--- config.mk ---
export PLATFORM = ihp-sg13g2
export DESIGN_NAME = port_link_flat
export DESIGN_NICKNAME = d
export VERILOG_FILES = /design/src/rtl/port_link_if.sv /design/src/rtl/port_link.sv /design/src/flat_wrapper.sv
export SDC_FILE = /design/constraint.sdc
export NUM_CORES = 1
export LEC_CHECK = 0
export ABC_AREA = 0
export BUFFER_PORTS_ARGS = -buffer_cell sg13g2_buf_1
export CAP_MARGIN = 20
export CORE_AREA = 25 25 88 91
export CTS_BUF_LIST = sg13g2_buf_4
export DETAILED_ROUTE_END_ITERATION = 6
export DIE_AREA = 0 0 113 116
export HOLD_SLACK_MARGIN = 0.08
export PLACE_DENSITY = 0.86
export SLEW_MARGIN = 20
export SYNTH_ARGS = -nofsm -noshare
export SYNTH_HDL_FRONTEND = slang
export SYNTH_SLANG_ARGS = --single-unit
--- constraint.sdc ---
create_clock -name clk -period 1.94 [get_ports clk]
set_input_delay 0.097 -clock clk [delete_from_list [all_inputs] [get_ports clk]]
set_output_delay 0.097 -clock clk [all_outputs]
set_load 0.05 [all_outputs]
--- src/rtl/port_link_if.sv ---
`default_nettype none
// ============================================================================
// Module      : port_link_if
// Description : Bundle of the node-to-node channel signals. Holds the
//               upstream write side (wdata/wval/wresp) and the downstream
//               read side (rdata/rrdy/rresp/count).
//               slave  - view taken by the channel itself
//               master - view taken by the surrounding nodes / environment
// Revision    : 1.0 - initial release
// ============================================================================
interface port_link_if #(
    parameter int WIDTH = 8,
    parameter int DEPTH = 2
);
    localparam int CNT_W = $clog2(DEPTH + 1);

    logic [WIDTH-1:0] wdata;   // write data from the upstream node
    logic             wval;    // write valid, held until wresp
    logic             wresp;   // write acknowledge pulse
    logic [WIDTH-1:0] rdata;   // head-of-FIFO word
    logic             rrdy;    // FIFO non-empty
    logic             rresp;   // pop request from the downstream node
    logic [CNT_W-1:0] count;   // current occupancy

    modport slave (
        input  wdata, wval, rresp,
        output wresp, rdata, rrdy, count
    );

    modport master (
        output wdata, wval, rresp,
        input  wresp, rdata, rrdy, count
    );
endinterface
`default_nettype wire

--- src/rtl/port_link.sv ---
`default_nettype none
// ============================================================================
// Module      : port_link
// Description : One-direction inter-node channel. Words written by the
//               upstream node are buffered in a small FIFO and presented to
//               the downstream node. In rendezvous mode the write acknowledge
//               is withheld until the word has been consumed, giving
//               blocking-write semantics.
// Ports       : clk  - clock, rising edge
//               rst  - asynchronous active-high reset
//               link - port_link_if.slave (write side + read side + count)
// Parameters  : WIDTH      - data word width
//               DEPTH      - FIFO entries (power of two, >= 1)
//               RENDEZVOUS - 1: ack on consumption, 0: ack on buffer accept
// Revision    : 1.0 - initial release
// ============================================================================
module port_link #(
    parameter int WIDTH      = 8,
    parameter int DEPTH      = 2,
    parameter int RENDEZVOUS = 1
) (
    input  wire logic   clk,
    input  wire logic   rst,
    port_link_if.slave  link
);

    localparam int                PTR_W   = (DEPTH > 1) ? $clog2(DEPTH) : 1;
    localparam int                CNT_W   = $clog2(DEPTH + 1);
    localparam logic [CNT_W-1:0]  DEPTH_C = CNT_W'(DEPTH);

    // Storage: data plus a per-entry tag marking words whose writer is
    // still blocked waiting for consumption.
    logic [WIDTH-1:0] mem_q [DEPTH];
    logic [DEPTH-1:0] tag_q;

    logic [PTR_W-1:0] wr_ptr_q, wr_ptr_d;
    logic [PTR_W-1:0] rd_ptr_q, rd_ptr_d;
    logic [PTR_W-1:0] wr_ptr_inc, rd_ptr_inc;
    logic [CNT_W-1:0] count_q, count_d;
    logic             rrdy_q, rrdy_d;
    logic             wresp_q, wresp_d;
    logic             pending_q, pending_d;

    logic             push;
    logic             pop;
    logic             pop_tagged;

    // Pointer wrap: power-of-two depth wraps by natural overflow; a single
    // entry FIFO keeps both pointers pinned at zero.
    generate
        if (DEPTH == 1) begin : g_ptr_single
            assign wr_ptr_inc = '0;
            assign rd_ptr_inc = '0;
        end else begin : g_ptr_wrap
            assign wr_ptr_inc = wr_ptr_q + PTR_W'(1);
            assign rd_ptr_inc = rd_ptr_q + PTR_W'(1);
        end
    endgenerate

    // The wresp_q term keeps the writer's still-held word from being taken a
    // second time in the acknowledge cycle. Fullness is judged on the current
    // count only, so a same-cycle pop never frees room for a push.
    assign push       = link.wval & ~wresp_q & ~pending_q & (count_q < DEPTH_C);
    assign pop        = link.rresp & rrdy_q;
    assign pop_tagged = pop & tag_q[rd_ptr_q];

    always_comb begin
        wr_ptr_d  = wr_ptr_q;
        rd_ptr_d  = rd_ptr_q;
        count_d   = count_q;
        wresp_d   = 1'b0;
        pending_d = 1'b0;

        if (push) begin
            wr_ptr_d = wr_ptr_inc;
        end
        if (pop) begin
            rd_ptr_d = rd_ptr_inc;
        end

        case ({push, pop})
            2'b10:   count_d = count_q + CNT_W'(1);
            2'b01:   count_d = count_q - CNT_W'(1);
            default: count_d = count_q;
        endcase

        rrdy_d = (count_d != '0);

        if (RENDEZVOUS != 0) begin
            // Ack goes out the cycle after the tagged word leaves the FIFO.
            wresp_d   = pop_tagged;
            pending_d = (pending_q & ~pop_tagged) | push;
        end else begin
            wresp_d   = push;
        end
    end

    always_ff @(posedge clk or posedge rst) begin
        if (rst) begin
            wr_ptr_q  <= '0;
            rd_ptr_q  <= '0;
            count_q   <= '0;
            rrdy_q    <= 1'b0;
            wresp_q   <= 1'b0;
            pending_q <= 1'b0;
        end else begin
            wr_ptr_q  <= wr_ptr_d;
            rd_ptr_q  <= rd_ptr_d;
            count_q   <= count_d;
            rrdy_q    <= rrdy_d;
            wresp_q   <= wresp_d;
            pending_q <= pending_d;
        end
    end

    // Storage needs no reset: an entry is only ever read after it has been
    // written since the last reset, and its tag is rewritten with it.
    always_ff @(posedge clk) begin
        if (push) begin
            mem_q[wr_ptr_q] <= link.wdata;
            tag_q[wr_ptr_q] <= (RENDEZVOUS != 0);
        end
    end

    assign link.wresp = wresp_q;
    assign link.rrdy  = rrdy_q;
    assign link.count = count_q;
    assign link.rdata = mem_q[rd_ptr_q];

endmodule
`default_nettype wire

--- src/flat_wrapper.sv ---
// flat-port wrapper written by rule: the top's interface ports become plain ports
module port_link_flat 
#(
    parameter int WIDTH      = 8,
    parameter int DEPTH      = 2,
    parameter int RENDEZVOUS = 1
)
  (clk, rst, link_wdata, link_wval, link_rresp, link_wresp, link_rdata, link_rrdy, link_count);
  port_link_if #(.WIDTH(WIDTH), .DEPTH(DEPTH)) link_i ();
  input  wire logic clk;
  input  wire logic rst;
  input wire logic [$bits(link_i.wdata)-1:0] link_wdata;
  input wire logic [$bits(link_i.wval)-1:0] link_wval;
  input wire logic [$bits(link_i.rresp)-1:0] link_rresp;
  output wire logic [$bits(link_i.wresp)-1:0] link_wresp;
  output wire logic [$bits(link_i.rdata)-1:0] link_rdata;
  output wire logic [$bits(link_i.rrdy)-1:0] link_rrdy;
  output wire logic [$bits(link_i.count)-1:0] link_count;
  assign link_i.wdata = link_wdata;
  assign link_i.wval = link_wval;
  assign link_i.rresp = link_rresp;
  assign link_wresp = link_i.wresp;
  assign link_rdata = link_i.rdata;
  assign link_rrdy = link_i.rrdy;
  assign link_count = link_i.count;
  port_link #(.WIDTH(WIDTH), .DEPTH(DEPTH), .RENDEZVOUS(RENDEZVOUS)) u_core (.clk(clk), .rst(rst), .link(link_i));
endmodule
--- ihp-sg13g2_excerpts/config.mk ---
# Excerpt of ihp-sg13g2/config.mk
# The design's config.mk overrides what is set with ?=.
export DONT_USE_CELLS += \
sg13g2_lgcp_1 \
sg13g2_sighold \
sg13g2_slgcp_1 \
sg13g2_dfrbp_2
export IO_PLACER_V ?= Metal2
export IO_PLACER_H ?= Metal3
export CORE_MARGIN ?= 17.5
export PLACE_DENSITY ?= 0.65
export MIN_ROUTING_LAYER    ?= Metal2
export MAX_ROUTING_LAYER    ?= Metal5
--- ihp-sg13g2_excerpts/tech.lef ---
# Excerpt of ihp-sg13g2/lef/sg13g2_tech.lef
LAYER Metal1
  TYPE ROUTING ;
  DIRECTION HORIZONTAL ;
  PITCH 0.42 ;
  WIDTH 0.16 ;
END Metal1
LAYER Metal2
  TYPE ROUTING ;
  DIRECTION VERTICAL ;
  PITCH 0.48 ;
  WIDTH 0.20 ;
END Metal2
LAYER Metal3
  TYPE ROUTING ;
  DIRECTION HORIZONTAL ;
  PITCH 0.42 ;
  WIDTH 0.20 ;
END Metal3
LAYER Metal4
  TYPE ROUTING ;
  DIRECTION VERTICAL ;
  PITCH 0.48 ;
  WIDTH 0.20 ;
END Metal4
LAYER Metal5
  TYPE ROUTING ;
  DIRECTION HORIZONTAL ;
  PITCH 0.42 ;
  WIDTH 0.20 ;
END Metal5
# Excerpt of ihp-sg13g2/lef/sg13g2_stdcell.lef
SITE CoreSite
  CLASS CORE ;
  SIZE 0.48 BY 3.78 ;
END CoreSite
--- ihp-sg13g2_excerpts/setRC.tcl ---
# Excerpt of ihp-sg13g2/setRC.tcl
# kohm/um and pF/um, for estimates until the routed wires are extracted.
set_layer_rc -layer Metal2 -resistance 2.53519E-03 -capacitance 1.69121E-04
set_layer_rc -layer Metal3 -resistance 1.54329E-03 -capacitance 1.82832E-04
set_layer_rc -layer Metal4 -resistance 6.31424E-04 -capacitance 1.66454E-04
set_layer_rc -layer Metal5 -resistance 6.84051E-04 -capacitance 8.57431E-05
set_wire_rc -signal -resistance 2.07259E-03 -capacitance 1.73072E-04
set_wire_rc -clock -resistance 2.48603E-03 -capacitance 1.44812E-04
--- ihp-sg13g2_excerpts/cells.lib ---
/* Excerpt of the cell library that the flow read, with its values unchanged. It holds, for a
   selection of cell families, the type with the most instances after synthesis (run 1). Some cells
   of the worst setup path after layout (run 1) are included. Delay tables are given for some arcs
   of that path, cut to the rows and columns near its slews and loads. Of an arc's conditions, only
   those that set its delay on the path are kept. The other tables are samples, cut to their first
   index points. Everything else is left out. */
/* ihp-sg13g2/lib/sg13g2_stdcell_typ_1p20V_25C.lib */
library (sg13g2_stdcell_typ_1p20V_25C) {
  delay_model : table_lookup;
  capacitive_load_unit (1,pf);
  leakage_power_unit : "1pW";
  time_unit : "1ns";
  voltage_unit : "1V";
  input_threshold_pct_fall : 50;
  input_threshold_pct_rise : 50;
  nom_temperature : 25;
  nom_voltage : 1.2;
  output_threshold_pct_fall : 50;
  output_threshold_pct_rise : 50;
  slew_lower_threshold_pct_fall : 20;
  slew_lower_threshold_pct_rise : 20;
  slew_upper_threshold_pct_fall : 80;
  slew_upper_threshold_pct_rise : 80;
  operating_conditions (sg13g2_stdcell_typ_1p20V_25C) {
    process : 1;
    temperature : 25;
    voltage : 1.2;
  }
  power_lut_template (POWER_7x7ds1) {
    variable_1 : input_transition_time;
    variable_2 : total_output_net_capacitance;
  }
  lu_table_template (TIMING_DELAY_7x7ds1) {
    variable_1 : input_net_transition;
    variable_2 : total_output_net_capacitance;
  }
  power_lut_template (passive_POWER_7x1ds1) {
    variable_1 : input_transition_time;
  }
  cell (sg13g2_buf_1) {
    area : 7.2576;
    pin (X) {
      direction : "output";
      function : "A";
      timing () {
        related_pin : "A";
        timing_sense : positive_unate;
        timing_type : combinational;
        cell_rise (TIMING_DELAY_7x7ds1) {
          index_1 ("0.0186, 0.0966, 0.174");
          index_2 ("0.0234, 0.039, 0.0648");
          values ( \
            "0.115315, 0.158891, 0.230819", \
            "0.149228, 0.192875, 0.26469", \
            "0.170779, 0.214343, 0.286279" \
          );
        }
        cell_fall (TIMING_DELAY_7x7ds1) {
          index_1 ("0.0186, 0.0966");
          index_2 ("0.039, 0.0648");
          values ( \
            "0.142774, 0.200168", \
            "0.177085, 0.234525" \
          );
        }
      }
    }
    pin (A) {
      direction : "input";
      capacitance : 0.00226339;
    }
  }
  cell (sg13g2_dfrbpq_1) {
    area : 48.9888;
    cell_leakage_power : 510.516;
    pin (Q) {
      direction : "output";
      function : "IQ";
      timing () {
        related_pin : "CLK";
        timing_sense : non_unate;
        timing_type : rising_edge;
        cell_rise (TIMING_DELAY_7x7ds1) {
          index_1 ("0.0186, 0.0966, 0.174");
          index_2 ("0.001, 0.0234, 0.039");
          values ( \
            "0.156312, 0.221556, 0.264872", \
            "0.193883, 0.259702, 0.303134", \
            "0.219552, 0.28525, 0.328671" \
          );
        }
      }
    }
    pin (CLK) {
      direction : "input";
      capacitance : 0.00276968;
      internal_power () {
        rise_power (passive_POWER_7x1ds1) {
          index_1 ("0.0186, 0.0966, 0.174");
          values ( \
            "0.0110468, 0.0106605, 0.0106869" \
          );
        }
      }
    }
    pin (D) {
      direction : "input";
      capacitance : 0.00141962;
    }
    pin (RESET_B) {
      direction : "input";
      capacitance : 0.00508666;
    }
    ff (IQ,IQN) {
      clear : "RESET_B'";
      clocked_on : "CLK";
      next_state : "D";
    }
  }
  cell (sg13g2_mux2_1) {
    area : 18.144;
    cell_leakage_power : 246.339;
    pin (X) {
      direction : "output";
      function : "(!S*A0)+(S*A1)";
      timing () {
        related_pin : "S";
        timing_sense : negative_unate;
        timing_type : combinational;
        when : "(A0 * !A1)";
        cell_fall (TIMING_DELAY_7x7ds1) {
          index_1 ("0.0186, 0.0966, 0.174");
          index_2 ("0.001, 0.0234");
          values ( \
            "0.138607, 0.204684", \
            "0.171992, 0.237997", \
            "0.193266, 0.259153" \
          );
        }
      }
      internal_power () {
        related_pin : "S";
        rise_power (POWER_7x7ds1) {
          index_1 ("0.0186, 0.0966");
          index_2 ("0.001, 0.0234, 0.039");
          values ( \
            "0.00907677, 0.00945737, 0.00948487", \
            "0.00898543, 0.00934673, 0.00940513" \
          );
        }
      }
    }
    pin (A0) {
      direction : "input";
      capacitance : 0.00278055;
    }
    pin (A1) {
      direction : "input";
      capacitance : 0.00288461;
    }
    pin (S) {
      direction : "input";
      capacitance : 0.00505031;
    }
  }
  cell (sg13g2_nand2b_1) {
    area : 9.072;
    cell_leakage_power : 128.618;
    pin (Y) {
      direction : "output";
      function : "!(!A_N*B)";
    }
    pin (A_N) {
      direction : "input";
      capacitance : 0.00224218;
    }
    pin (B) {
      direction : "input";
      capacitance : 0.00302537;
    }
  }
  cell (sg13g2_nor2_1) {
    area : 7.2576;
    cell_leakage_power : 82.9235;
    pin (Y) {
      direction : "output";
      function : "!(A+B)";
    }
    pin (A) {
      direction : "input";
      capacitance : 0.00304068;
    }
    pin (B) {
      direction : "input";
      capacitance : 0.00291906;
    }
  }
  cell (sg13g2_xnor2_1) {
    area : 14.5152;
    cell_leakage_power : 194.767;
    pin (Y) {
      direction : "output";
      function : "!(A^B)";
    }
    pin (A) {
      direction : "input";
      capacitance : 0.00562179;
    }
    pin (B) {
      direction : "input";
      capacitance : 0.00508831;
    }
  }
}
Cells and area after synthesis (run 1), for the excerpt's cell types
{"lib_cell": "dfrbpq_1", "n": 25, "total_area_um2": 1224.7}
{"lib_cell": "mux2_1", "n": 16, "total_area_um2": 290.3}
{"lib_cell": "nor2_1", "n": 3, "total_area_um2": 21.8}
{"lib_cell": "xnor2_1", "n": 2, "total_area_um2": 29.0}
{"lib_cell": "nand2b_1", "n": 2, "total_area_um2": 18.1}
{"lib_cell": "buf_1", "n": 1, "total_area_um2": 7.3}
{"lib_cell": "types not in the excerpt (17)", "n": 28, "total_area_um2": 388.2}
{"lib_cell": "all cells", "n": 77, "total_area_um2": 1979.5}

Slew, load and delay along the final worst setup path (run 1)
Extracted parasitics: loads include the wires, and delays are computed at the effective capacitance, not at the whole load.
{"block": "layout_path_start", "path_kind": "register -> output", "launch_clock_arrival_ns": 0.1908}
{"lib_cell": "dfrbpq_1", "arc": "CLK->Q", "edges": "rise->rise", "input_wire_delay_ns": 0.0000, "input_transition_ns": 0.0436, "fanout": 6, "load_pF": 0.0372, "arc_delay_ns": 0.2720}
{"lib_cell": "buf_1", "arc": "A->X", "edges": "rise->rise", "input_wire_delay_ns": 0.0003, "input_transition_ns": 0.1562, "fanout": 6, "load_pF": 0.0370, "arc_delay_ns": 0.2034}
{"lib_cell": "mux2_1", "arc": "S->X", "edges": "rise->fall", "input_wire_delay_ns": 0.0007, "input_transition_ns": 0.1566, "fanout": 1, "load_pF": 0.0032, "arc_delay_ns": 0.1949}
{"lib_cell": "buf_1", "arc": "A->X", "edges": "fall->fall", "input_wire_delay_ns": 0.0000, "input_transition_ns": 0.0356, "fanout": 1, "load_pF": 0.0529, "arc_delay_ns": 0.1805}
{"block": "layout_path_end", "t_arrival_ns": 1.0434, "t_required_ns": 1.8430, "slack_ns": 0.7996}

==> results of run 1 <==
-- flip-flops by register name (all words and copies together) (netlist names) --
signal             flops
u_core.link.count      2
u_core.mem_q          16
u_core.wr_ptr_q        1
u_core.pending_q       1
u_core.link.rrdy       1
u_core.rd_ptr_q        1
u_core.link.wresp      1
u_core.tag_q           2
-- power by group --
group / switching, mW / internal, mW
clock network: 0.108 / 0.0998
registers: 0.109 / 1.05
logic: 0.435 / 0.321
total: 0.652 / 1.47
-- worst max-delay path, stage by stage, from the launching register on --
cell and delay, ps:
dfrbpq_1 270, buf_1 200, mux2_1 190, buf_1 180
-- synth_stat cells, types with 2 or more instances --
library cell  count
o21ai_1           2
dfrbpq_1         25
nand2b_1          2
mux2_1           16
nand2_1           2
xor2_1            2
nor2_1            3
xnor2_1           2
nand3_1           2
mux2_2            8
-- final cells by class --
type                       count  area, µm²  area share [%]
clock buffer                   5       72.6            3.10
clock inverter                 3       16.3           0.697
inverter                       2       12.7           0.542
multi-input combinational     46        689            29.4
sequential                    25       1220            52.3
tie                           18        131            5.58
timing repair buffer          27        196            8.37
-- logic make-up after synthesis --
| logic type | after synthesis | synth area share (%) |
|---|---|---|
| and+or+nand+nor | 14 | 7.24 |
| AOI/OAI and AO/OA | 4 | 1.92 |
| xor gates and xnor gates | 4 | 2.93 |
| other | 1 | 0.367 |
| muxes | 24 | 22.7 |
| DFF | 25 | 61.9 |
| buffers and inverters | 5 | 2.93 |
-- routing by layer --
metal,vias up,GRT usage (%),wire (µm)
Metal4,0,0,15
Metal5,-,0,0
Metal2,271,9.92,1850
Metal3,4,5.38,1260
Metal1,368,-,-
-- how the worst max path moves through the flow --
| stage | start | end | slack [ps] | depth (start not counted) |
|---|---|---|---|---|
| finish | u_core.rd_ptr_q$_DFFE_PP0P_ | link_rdata[5] | 800 | 3 |
| floorplan | u_core.link.count[1]$_DFF_PP0_ | u_core.mem_q[0][0]$_DFFE_PP_ | 730 | 4 |
| global route | u_core.rd_ptr_q$_DFFE_PP0P_ | link_rdata[7] | 710 | 3 |
| CTS | u_core.rd_ptr_q$_DFFE_PP0P_ | link_rdata[5] | 770 | 3 |
| global placement | u_core.link.count[1]$_DFF_PP0_ | u_core.mem_q[0][0]$_DFFE_PP_ | 860 | 4 |
| detailed placement | u_core.link.count[1]$_DFF_PP0_ | u_core.mem_q[0][6]$_DFFE_PP_ | 810 | 4 |
==> results by group, run 1 <==
Layout
  – Util after Layout: 58.4%
  – Filler cells: 211
  – Post-Layout Cell Count: between 100 and 150
  – Design area: 0.00234 mm²
  – Area grow syn2layout: 18.3%
  – Most frequent cells in the layout: buf_1 (27), dfrbpq_1 (25), tiehi (18)
  – Layout cell share with drive strength beyond 1: between 10% and 20%
  – Nets: approximately 140
  – Ant diodes: 0
  – Commonest non-fill, non-tap cell in the layout: buf_1

Synth
  – Synth Flop Type: dfrbpq_1
  – Post-Syn Instances: 77
  – Post-synth top area cell: dfrbpq_1
  – Sequential fraction of the synthesis area: between 60% and 70%
  – Post-synth cell types: 23
  – Mean Syn Cell Area: between 20 and 30 µm²
  – Syn Std Cell Area: slightly below 0.002 mm²
  – Yosys warns: 1
  – Synth top area share: just over 60%
  – Top post-synthesis cells by area: dfrbpq_1 (62%), mux2_1 (15%), mux2_2 (8.1%)
  – Count of state elements after synthesis: 25

Critical path
  – FF-to-FF setup slack: about 800 ps
  – CP max FO: 6
  – FF-to-FF End: u_core.mem_q[0][6]$_DFFE_PP_
  – R2r worst-path depth: 4
  – CP Capture Type: output port
  – Crit Path Category: reg2out
  – Worst Path Required: 1840 ps
  – Reg2reg start: u_core.link.count[1]$_DFF_PP0_
  – CP Data Arrival Time: between 1000 and 1500 ps
  – Crit path launch type: flop

Clocking
  – Clock buffer depth: 2
  – Clk sink count: 25
  – CTS clk-pin slew, worst paths: ~50 ps
  – Clk Latency, worst-skew pair: 190 ps
  – CTS tree: built
  – Post-CTS sizing: 0
  – Post-CTS Hold Buffers: 0
  – TritonCTS buffer count: 5
  – Root Buffer Master: buf_4
  – CTS H-tree depth: 2
  – Total setup buffers inserted after CTS: 0

Timing
  – Pins Over Slew Limit: 0
  – Max-fanout violation count: 0
  – Final min period: 1140 ps
  – Final WS setup: between 700 and 800 ps
  – Hold Slack: about 100 ps
  – Worst-margin pin slew: 229 ps
  – Final hold vios: 0
  – Clock skew: between 3 and 4 ps
  – Maximum clock rate: roughly 0.88 GHz
  – Max-slew headroom: 90.9%
  – RSZ-0062 raised after global routing: false
  – Fin crit share: 58.8%
  – Final TNS setup: 0 ps
  – Final setup violation count: 0

Drt
  – Routed Antenna Nets: 0
  – Vias per std cell: approximately 5
  – Detailed Route Iter0 Violations: 30
  – DR vias: 643
  – # DRC: 0
  – DRT Pass-1 Iters: 3
  – Final wirelength: 3.13 mm
  – Routed wire per std cell: 24.8 µm

Global routing
  – Largest net degree at the start of global routing: 9
  – Gr usage total: between 3 and 4%
  – First-pass GRT wire length: around 5.1 mm
  – Total grt overflow: 0
  – Initial antenna violation count: 0
  – Number of global-route vias before repair: 743

Placement
  – Port bufs: 23
  – DP Cell Count: between 100 and 150
  – Placed wire-length estimate: ~2.6 mm
  – Post-Place Setup Slack: between 800 and 900 ps
  – Area after DPL: about 0.0023 mm²
  – Placer Congestion: 0.509

Floorplan
  – Top-level port count: 24
  – Die width: between 100 and 150 µm
  – Initial Utilization: between 40 and 50%
  – Core Area: roughly 0.0040 mm²
  – Taps Inserted: 0
  – Rows: 17
  – Height of the die: 116 µm
  – Die area: roughly 0.013 mm²

Power
  – Leak Pwr: 116 nW
  – Pwr Density: about 900 mW/mm²
  – IR drop worst, VDD: a little under 8 mV
  – Pwr Total: 2.12 mW

Hold path
  – Hold path cells: 2
  – Hold Path Sink: u_core.mem_q[1][4]$_DFFE_PP_
  – HP Class: in2reg
  – Min-delay src: link_wdata[4]

Run
  – Max_cap viols: 0

Outcome
  – Status: finished clean
Power figures use the tool's default switching activity.
==> run 2: changes to the inputs <==
CORE_AREA = 25 25 89 92   (was 25 25 88 91)
DIE_AREA = 0 0 114 117   (was 0 0 113 116)
PLACE_DENSITY = 0.87   (was 0.86)
clock period = 1 ns   (was 1.94 ns; I/O delays follow)
==> run 2 against run 1 <==
  * Clock skew hardly changed
  * Clock power increased by 93%
  * Cell count grew 7.9%
  * Highest routed layer unchanged
==> results by group, run 2 (synthesis gave the netlist of run 1 again) <==
Outcome
  – Status: finished clean

Drt
  – # DRC: 0
  – Vias per std cell: between 5 and 6
  – DR vias: 707
  – Final wirelength: around 3.2 mm
  – Metal4 wire len: around 6 µm
  – Metal2 WL: 1.78 mm
  – Routed Antenna Nets: 0
  – DRT Pass-1 Iters: 2
  – Routed wire per std cell: approximately 23 µm
  – Detailed Route Iter0 Violations: 29
  – Metal3 WL: between 1 and 1.5 mm

Critical path
  – Crit Path Category: reg2out
  – Worst Path Required: 950 ps
  – CP Data Arrival Time: between 800 and 900 ps
  – Reg2reg start: u_core.link.count[1]$_DFF_PP0_
  – R2r worst-path depth: 4
  – CP Capture Type: output port
  – Worst Setup EP: link_rdata[1]
  – Crit path launch type: flop
  – Critical Path Start: u_core.rd_ptr_q$_DFFE_PP0P_
  – FF-to-FF setup slack: approximately 80 ps
  – CP max FO: 8
  – FF-to-FF End: u_core.mem_q[0][4]$_DFFE_PP_

Global routing
  – Total grt overflow: 0
  – Initial antenna violation count: 0
  – Number of global-route vias before repair: 801
  – Gr usage total: around 3.6%
  – Largest net degree at the start of global routing: 9
  – First-pass GRT wire length: 5.13 mm

Layout
  – Layout cell share with drive strength beyond 1: about 23%
  – Commonest non-fill, non-tap cell in the layout: dfrbpq_1
  – Flip-flop count of the largest register after layout: 16
  – Most frequent cells in the layout: dfrbpq_1 (23), buf_1 (18), tiehi (18)
  – Nets: 147
  – Ant diodes: 0
  – Register area: 0.00123 mm²
  – Area grow syn2layout: 27.9%
  – Area of the multi-input gates: 689 µm²
  – Post-Layout Cell Count: 136
  – Filler cells: ~200
  – Largest reg by FF count: u_core.mem_q

Floorplan
  – Initial Utilization: 48.6%
  – Core Area: ~0.004 mm²
  – Taps Inserted: 0
  – Die width: 114 µm
  – Die area: 0.0133 mm²
  – Rows: 17
  – Height of the die: between 100 and 150 µm
  – Top-level port count: 24

Timing
  – Final min period: 933 ps
  – Final hold vios: 0
  – Fin crit share: between 90% and 100%
  – Max-fanout violation count: 0
  – RSZ-0062 raised after global routing: false
  – Clock skew: 3.35 ps
  – Maximum clock rate: roughly 1.1 GHz
  – Pins Over Slew Limit: 0
  – Worst-margin pin slew: around 230 ps
  – Final setup violation count: 0
  – Max-slew headroom: around nine tenths

Clocking
  – CTS clk-pin slew, worst paths: about 40 ps
  – Clk Latency, worst-skew pair: 190 ps
  – Root Buffer Master: buf_4
  – Clock buffer depth: 2
  – Clk sink count: 25
  – CTS H-tree depth: 2
  – TritonCTS buffer count: 5
  – CTS tree: built

Run
  – Max_cap viols: 0

Placement
  – Placer Congestion: 0.522
  – Placed wire-length estimate: around 2.5 mm
  – Port bufs: 23
  – DP Cell Count: 119

Power
  – Leak Pwr: between 100 and 150 nW
  – Pwr Density: 1670 mW/mm²
  – Pwr Total: 4.23 mW
  – IR drop worst, VDD: slightly below 20 mV

Hold path
  – HP Class: in2reg
[run 2: through the flow]
| step | area [µm²] | utilization [%] | setup slack [ps] | setup TNS [ps] | hold slack, ps |
|---|---|---|---|---|---|
| 6_report | 2530 | 62.2 | 66.5 | 0 | 152 |
| 2_1_floorplan | 2110 | - | -119 | -1020 | 181 |
| 5_1_grt | 2530 | 62.2 | 3.45 | 0 | 159 |
| 4_1_cts | 2520 | 61.8 | 12.7 | 0 | 141 |
| 3_5_place_dp | 2280 | 56.1 | 75.0 | 0 | 262 |
| 3_3_place_gp | 2280 | 56.1 | 110 | 0 | 257 |
[run 2: worst max-delay path, cell delays in order (launching register included)]
cell and delay (ps):
dfrbpq_1 220, buf_4 150, mux2_1 180, buf_2 140
[run 2: area by class of cell]
class | count | area share [%]
Multi-Input combinational cell | 46 | 27.2
Sequential cell | 25 | 48.5
Clock inverter | 3 | 0.645
Tie cell | 18 | 5.16
Clock buffer | 5 | 2.87
Timing Repair Buffer | 37 | 15.1
Inverter | 2 | 0.502
[run 2: where the power goes]
| group | switching, mW | internal [mW] |
|---|---|---|
| Sequential | 0.201 | 2.04 |
| Combinational | 0.867 | 0.724 |
| Clock | 0.207 | 0.194 |
[run 2: repair_timing]
action,in CTS,in global routing
setup buffers,0,1
hold buffers,8,0
resized for setup,8,2
endpoints found under the hold margin,12,0
endpoints found under the setup margin,8,20
pin swaps,0,1
[run 2: per-layer routing]
layer   track usage (%)  share of wire, %  vias up
Metal4                0              0.19        0
Metal3             5.83                44        2
Metal2             8.63                56      320
Metal5                0                 0        -
Metal1                -                 -      385
[run 2: worst min-delay path by stage]
stage                   from                      endpoint  slack, ps  cells past startpoint
2_1_floorplan  link_wdata[0]  u_core.mem_q[1][0]$_DFFE_PP_        180                      1
6_report          link_rresp   u_core.link.wresp$_DFF_PP0_        150                      3
3_3_place_gp   link_wdata[1]  u_core.mem_q[1][1]$_DFFE_PP_        260                      2
4_1_cts           link_rresp   u_core.link.wresp$_DFF_PP0_        140                      3
3_5_place_dp   link_wdata[0]  u_core.mem_q[1][0]$_DFFE_PP_        260                      2
5_1_grt           link_rresp   u_core.link.wresp$_DFF_PP0_        160                      3
==> run 3: changes to the inputs <==
CORE_AREA = 18 18 82 85   (was 25 25 89 92)
DIE_AREA = 0 0 100 103   (was 0 0 114 117)
==> run 3 against run 2 <==
  * Utilization fell by 0.27 points
  * Register-to-register slack barely moved
  * Fmax fell by 0.90%
  * Cell count fell by 0.74%
  * Critical path depth did not move
  * Combinational power fell by 3%
==> results by group, run 3 (synthesis gave the netlist of run 1 again) <==
Outcome
  – Status: finished clean

Clocking
  – Total setup buffers inserted after CTS: 0
  – CTS clk-pin slew, worst paths: 50 ps
  – TritonCTS buffer count: 5
  – CTS H-tree depth: 2
  – Clk Latency, worst-skew pair: 200 ps
  – CTS tree: built
  – Clock buffer depth: 2
  – Clk sink count: 25
  – Root Buffer Master: buf_4

Critical path
  – Crit Path Category: reg2out
  – Worst Path Required: approximately 950 ps
  – Crit path launch type: flop
  – R2r worst-path depth: 4
  – FF-to-FF setup slack: 70 ps
  – CP Data Arrival Time: about 900 ps
  – CP max FO: 6
  – Reg2reg start: u_core.link.count[1]$_DFF_PP0_
  – CP Capture Type: output port
  – FF-to-FF End: u_core.mem_q[0][2]$_DFFE_PP_

Drt
  – Vias per std cell: slightly above 5
  – Routed wire per std cell: ~23 µm
  – Final wirelength: around 3.1 mm
  – DRT Pass-1 Iters: 4
  – DR vias: between 600 and 700
  – Routed Antenna Nets: 0
  – # DRC: 0
  – Detailed Route Iter0 Violations: 15

Floorplan
  – Rows: 17
  – Initial Utilization: approximately half
  – Height of the die: ~100 µm
  – Taps Inserted: 0
  – Core Area: ~0.0041 mm²
  – Die area: just over 0.01 mm²
  – Top-level port count: 24
  – Die width: 100 µm

Power
  – Pwr Density: around 1700 mW/mm²
  – Leak Pwr: roughly 110 nW
  – IR drop worst, VDD: between 5 and 6 mV

Layout
  – Commonest non-fill, non-tap cell in the layout: buf_1
  – Post-Layout Cell Count: 135
  – Nets: between 100 and 150
  – Layout cell share with drive strength beyond 1: roughly 18%
  – Design area: around 0.0025 mm²
  – Largest reg by FF count: u_core.mem_q
  – Most frequent cells in the layout: buf_1 (25), dfrbpq_1 (22), tiehi (18)
  – Ant diodes: 0
  – Flip-flop count of the largest register after layout: 16
  – Area grow syn2layout: 27.3%
  – Filler cells: approximately 200

Timing
  – Pins Over Slew Limit: 0
  – Final hold vios: 0
  – Fin crit share: around 94%
  – Final setup violation count: 0
  – Final min period: between 900 and 1000 ps
  – Max-slew headroom: 90.9%
  – Maximum clock rate: 1.06 GHz
  – Max-fanout violation count: 0
  – Final TNS setup: 0 ps
  – Clock skew: around 1.5 ps
  – Hold Slack: between 80 and 90 ps
  – RSZ-0062 raised after global routing: false
  – Worst-margin pin slew: roughly 230 ps

Placement
  – Placer Congestion: 0.499
  – Port bufs: 23
  – Placed wire-length estimate: between 2 and 2.5 mm
  – DP Cell Count: approximately 120
  – Area after DPL: 0.00230 mm²

Global routing
  – Number of global-route vias before repair: about 800
  – First-pass GRT wire length: between 5 and 6 mm
  – Initial antenna violation count: 0
  – Total grt overflow: 0
  – Gr usage total: slightly below 5%
  – Largest net degree at the start of global routing: 9

Run
  – Max_cap viols: 0

Hold path
  – Hold path cells: 3
  – Hold Path Sink: u_core.link.wresp$_DFF_PP0_
  – Min-delay src: link_rresp
  – HP Class: in2reg
==> run 3: cell count changes in the layout (fill, tap and decap cells not counted), sizes merged <==
cell / change
buf: -1
==> run 3: what timing repair did <==
item,CTS,global route
gates resized for setup,1,0
hold buffers,8,0
endpoints found under the hold margin,14,0
setup endpoints to repair,6,0
==> run 3: worst max path at each step <==
stage,slack (ps),to,start
floorplan,-120,u_core.mem_q[0][0]$_DFFE_PP_,u_core.link.count[1]$_DFF_PP0_
global placement,110,u_core.mem_q[0][7]$_DFFE_PP_,u_core.link.count[1]$_DFF_PP0_
detailed placement,70,u_core.mem_q[0][2]$_DFFE_PP_,u_core.link.count[1]$_DFF_PP0_
CTS,40,link_rdata[1],u_core.rd_ptr_q$_DFFE_PP0P_
global route,2,link_rdata[1],u_core.rd_ptr_q$_DFFE_PP0P_
finish,60,link_rdata[2],u_core.rd_ptr_q$_DFFE_PP0P_
==> run 3: final cells by class <==
type / instances / area [µm²] / share of cell area [%]
timing repair buffer: 36 / 368 / 14.6
inverter: 2 / 12.7 / 0.504
multi-input combinational: 46 / 689 / 27.4
sequential: 25 / 1230 / 48.8
tie: 18 / 131 / 5.18
clock inverter: 3 / 16.3 / 0.648
clock buffer: 5 / 72.6 / 2.88
==> run 3: worst max-delay path: stages, from the launching register on <==
cell,delay (ps)
dfrbpq_2,240
buf_8,110
mux2_1,150
buf_1,180
==> run 3: routing by layer <==
layer   part of all wire [%]  track usage (%)  routed length (µm)  vias up
Metal1                     -                -                   -      384
Metal2                    59             12.7                1850      299
Metal3                    41             7.15                1300        2
Metal4                 0.095                0                   3        0
Metal5                     0                0                   0        -
==> run 3: report_power, final <==
group,internal (mW),switching [mW]
Sequential,2.04,0.216
Clock,0.194,0.222
Combinational,0.689,0.847
==> run 3: metrics by stage <==
stage / setup WS (ps) / power [mW] / utilization, %
final: 58.1 / 4.21 / 61.9
after floorplan: -119 / 3.44 / -
after global routing: 1.69 / 4.43 / 61.9
after CTS: 43.4 / 4.24 / 61.9
after detailed placement: 71.7 / 3.80 / 56.5
after global placement: 112 / 3.74 / 56.5
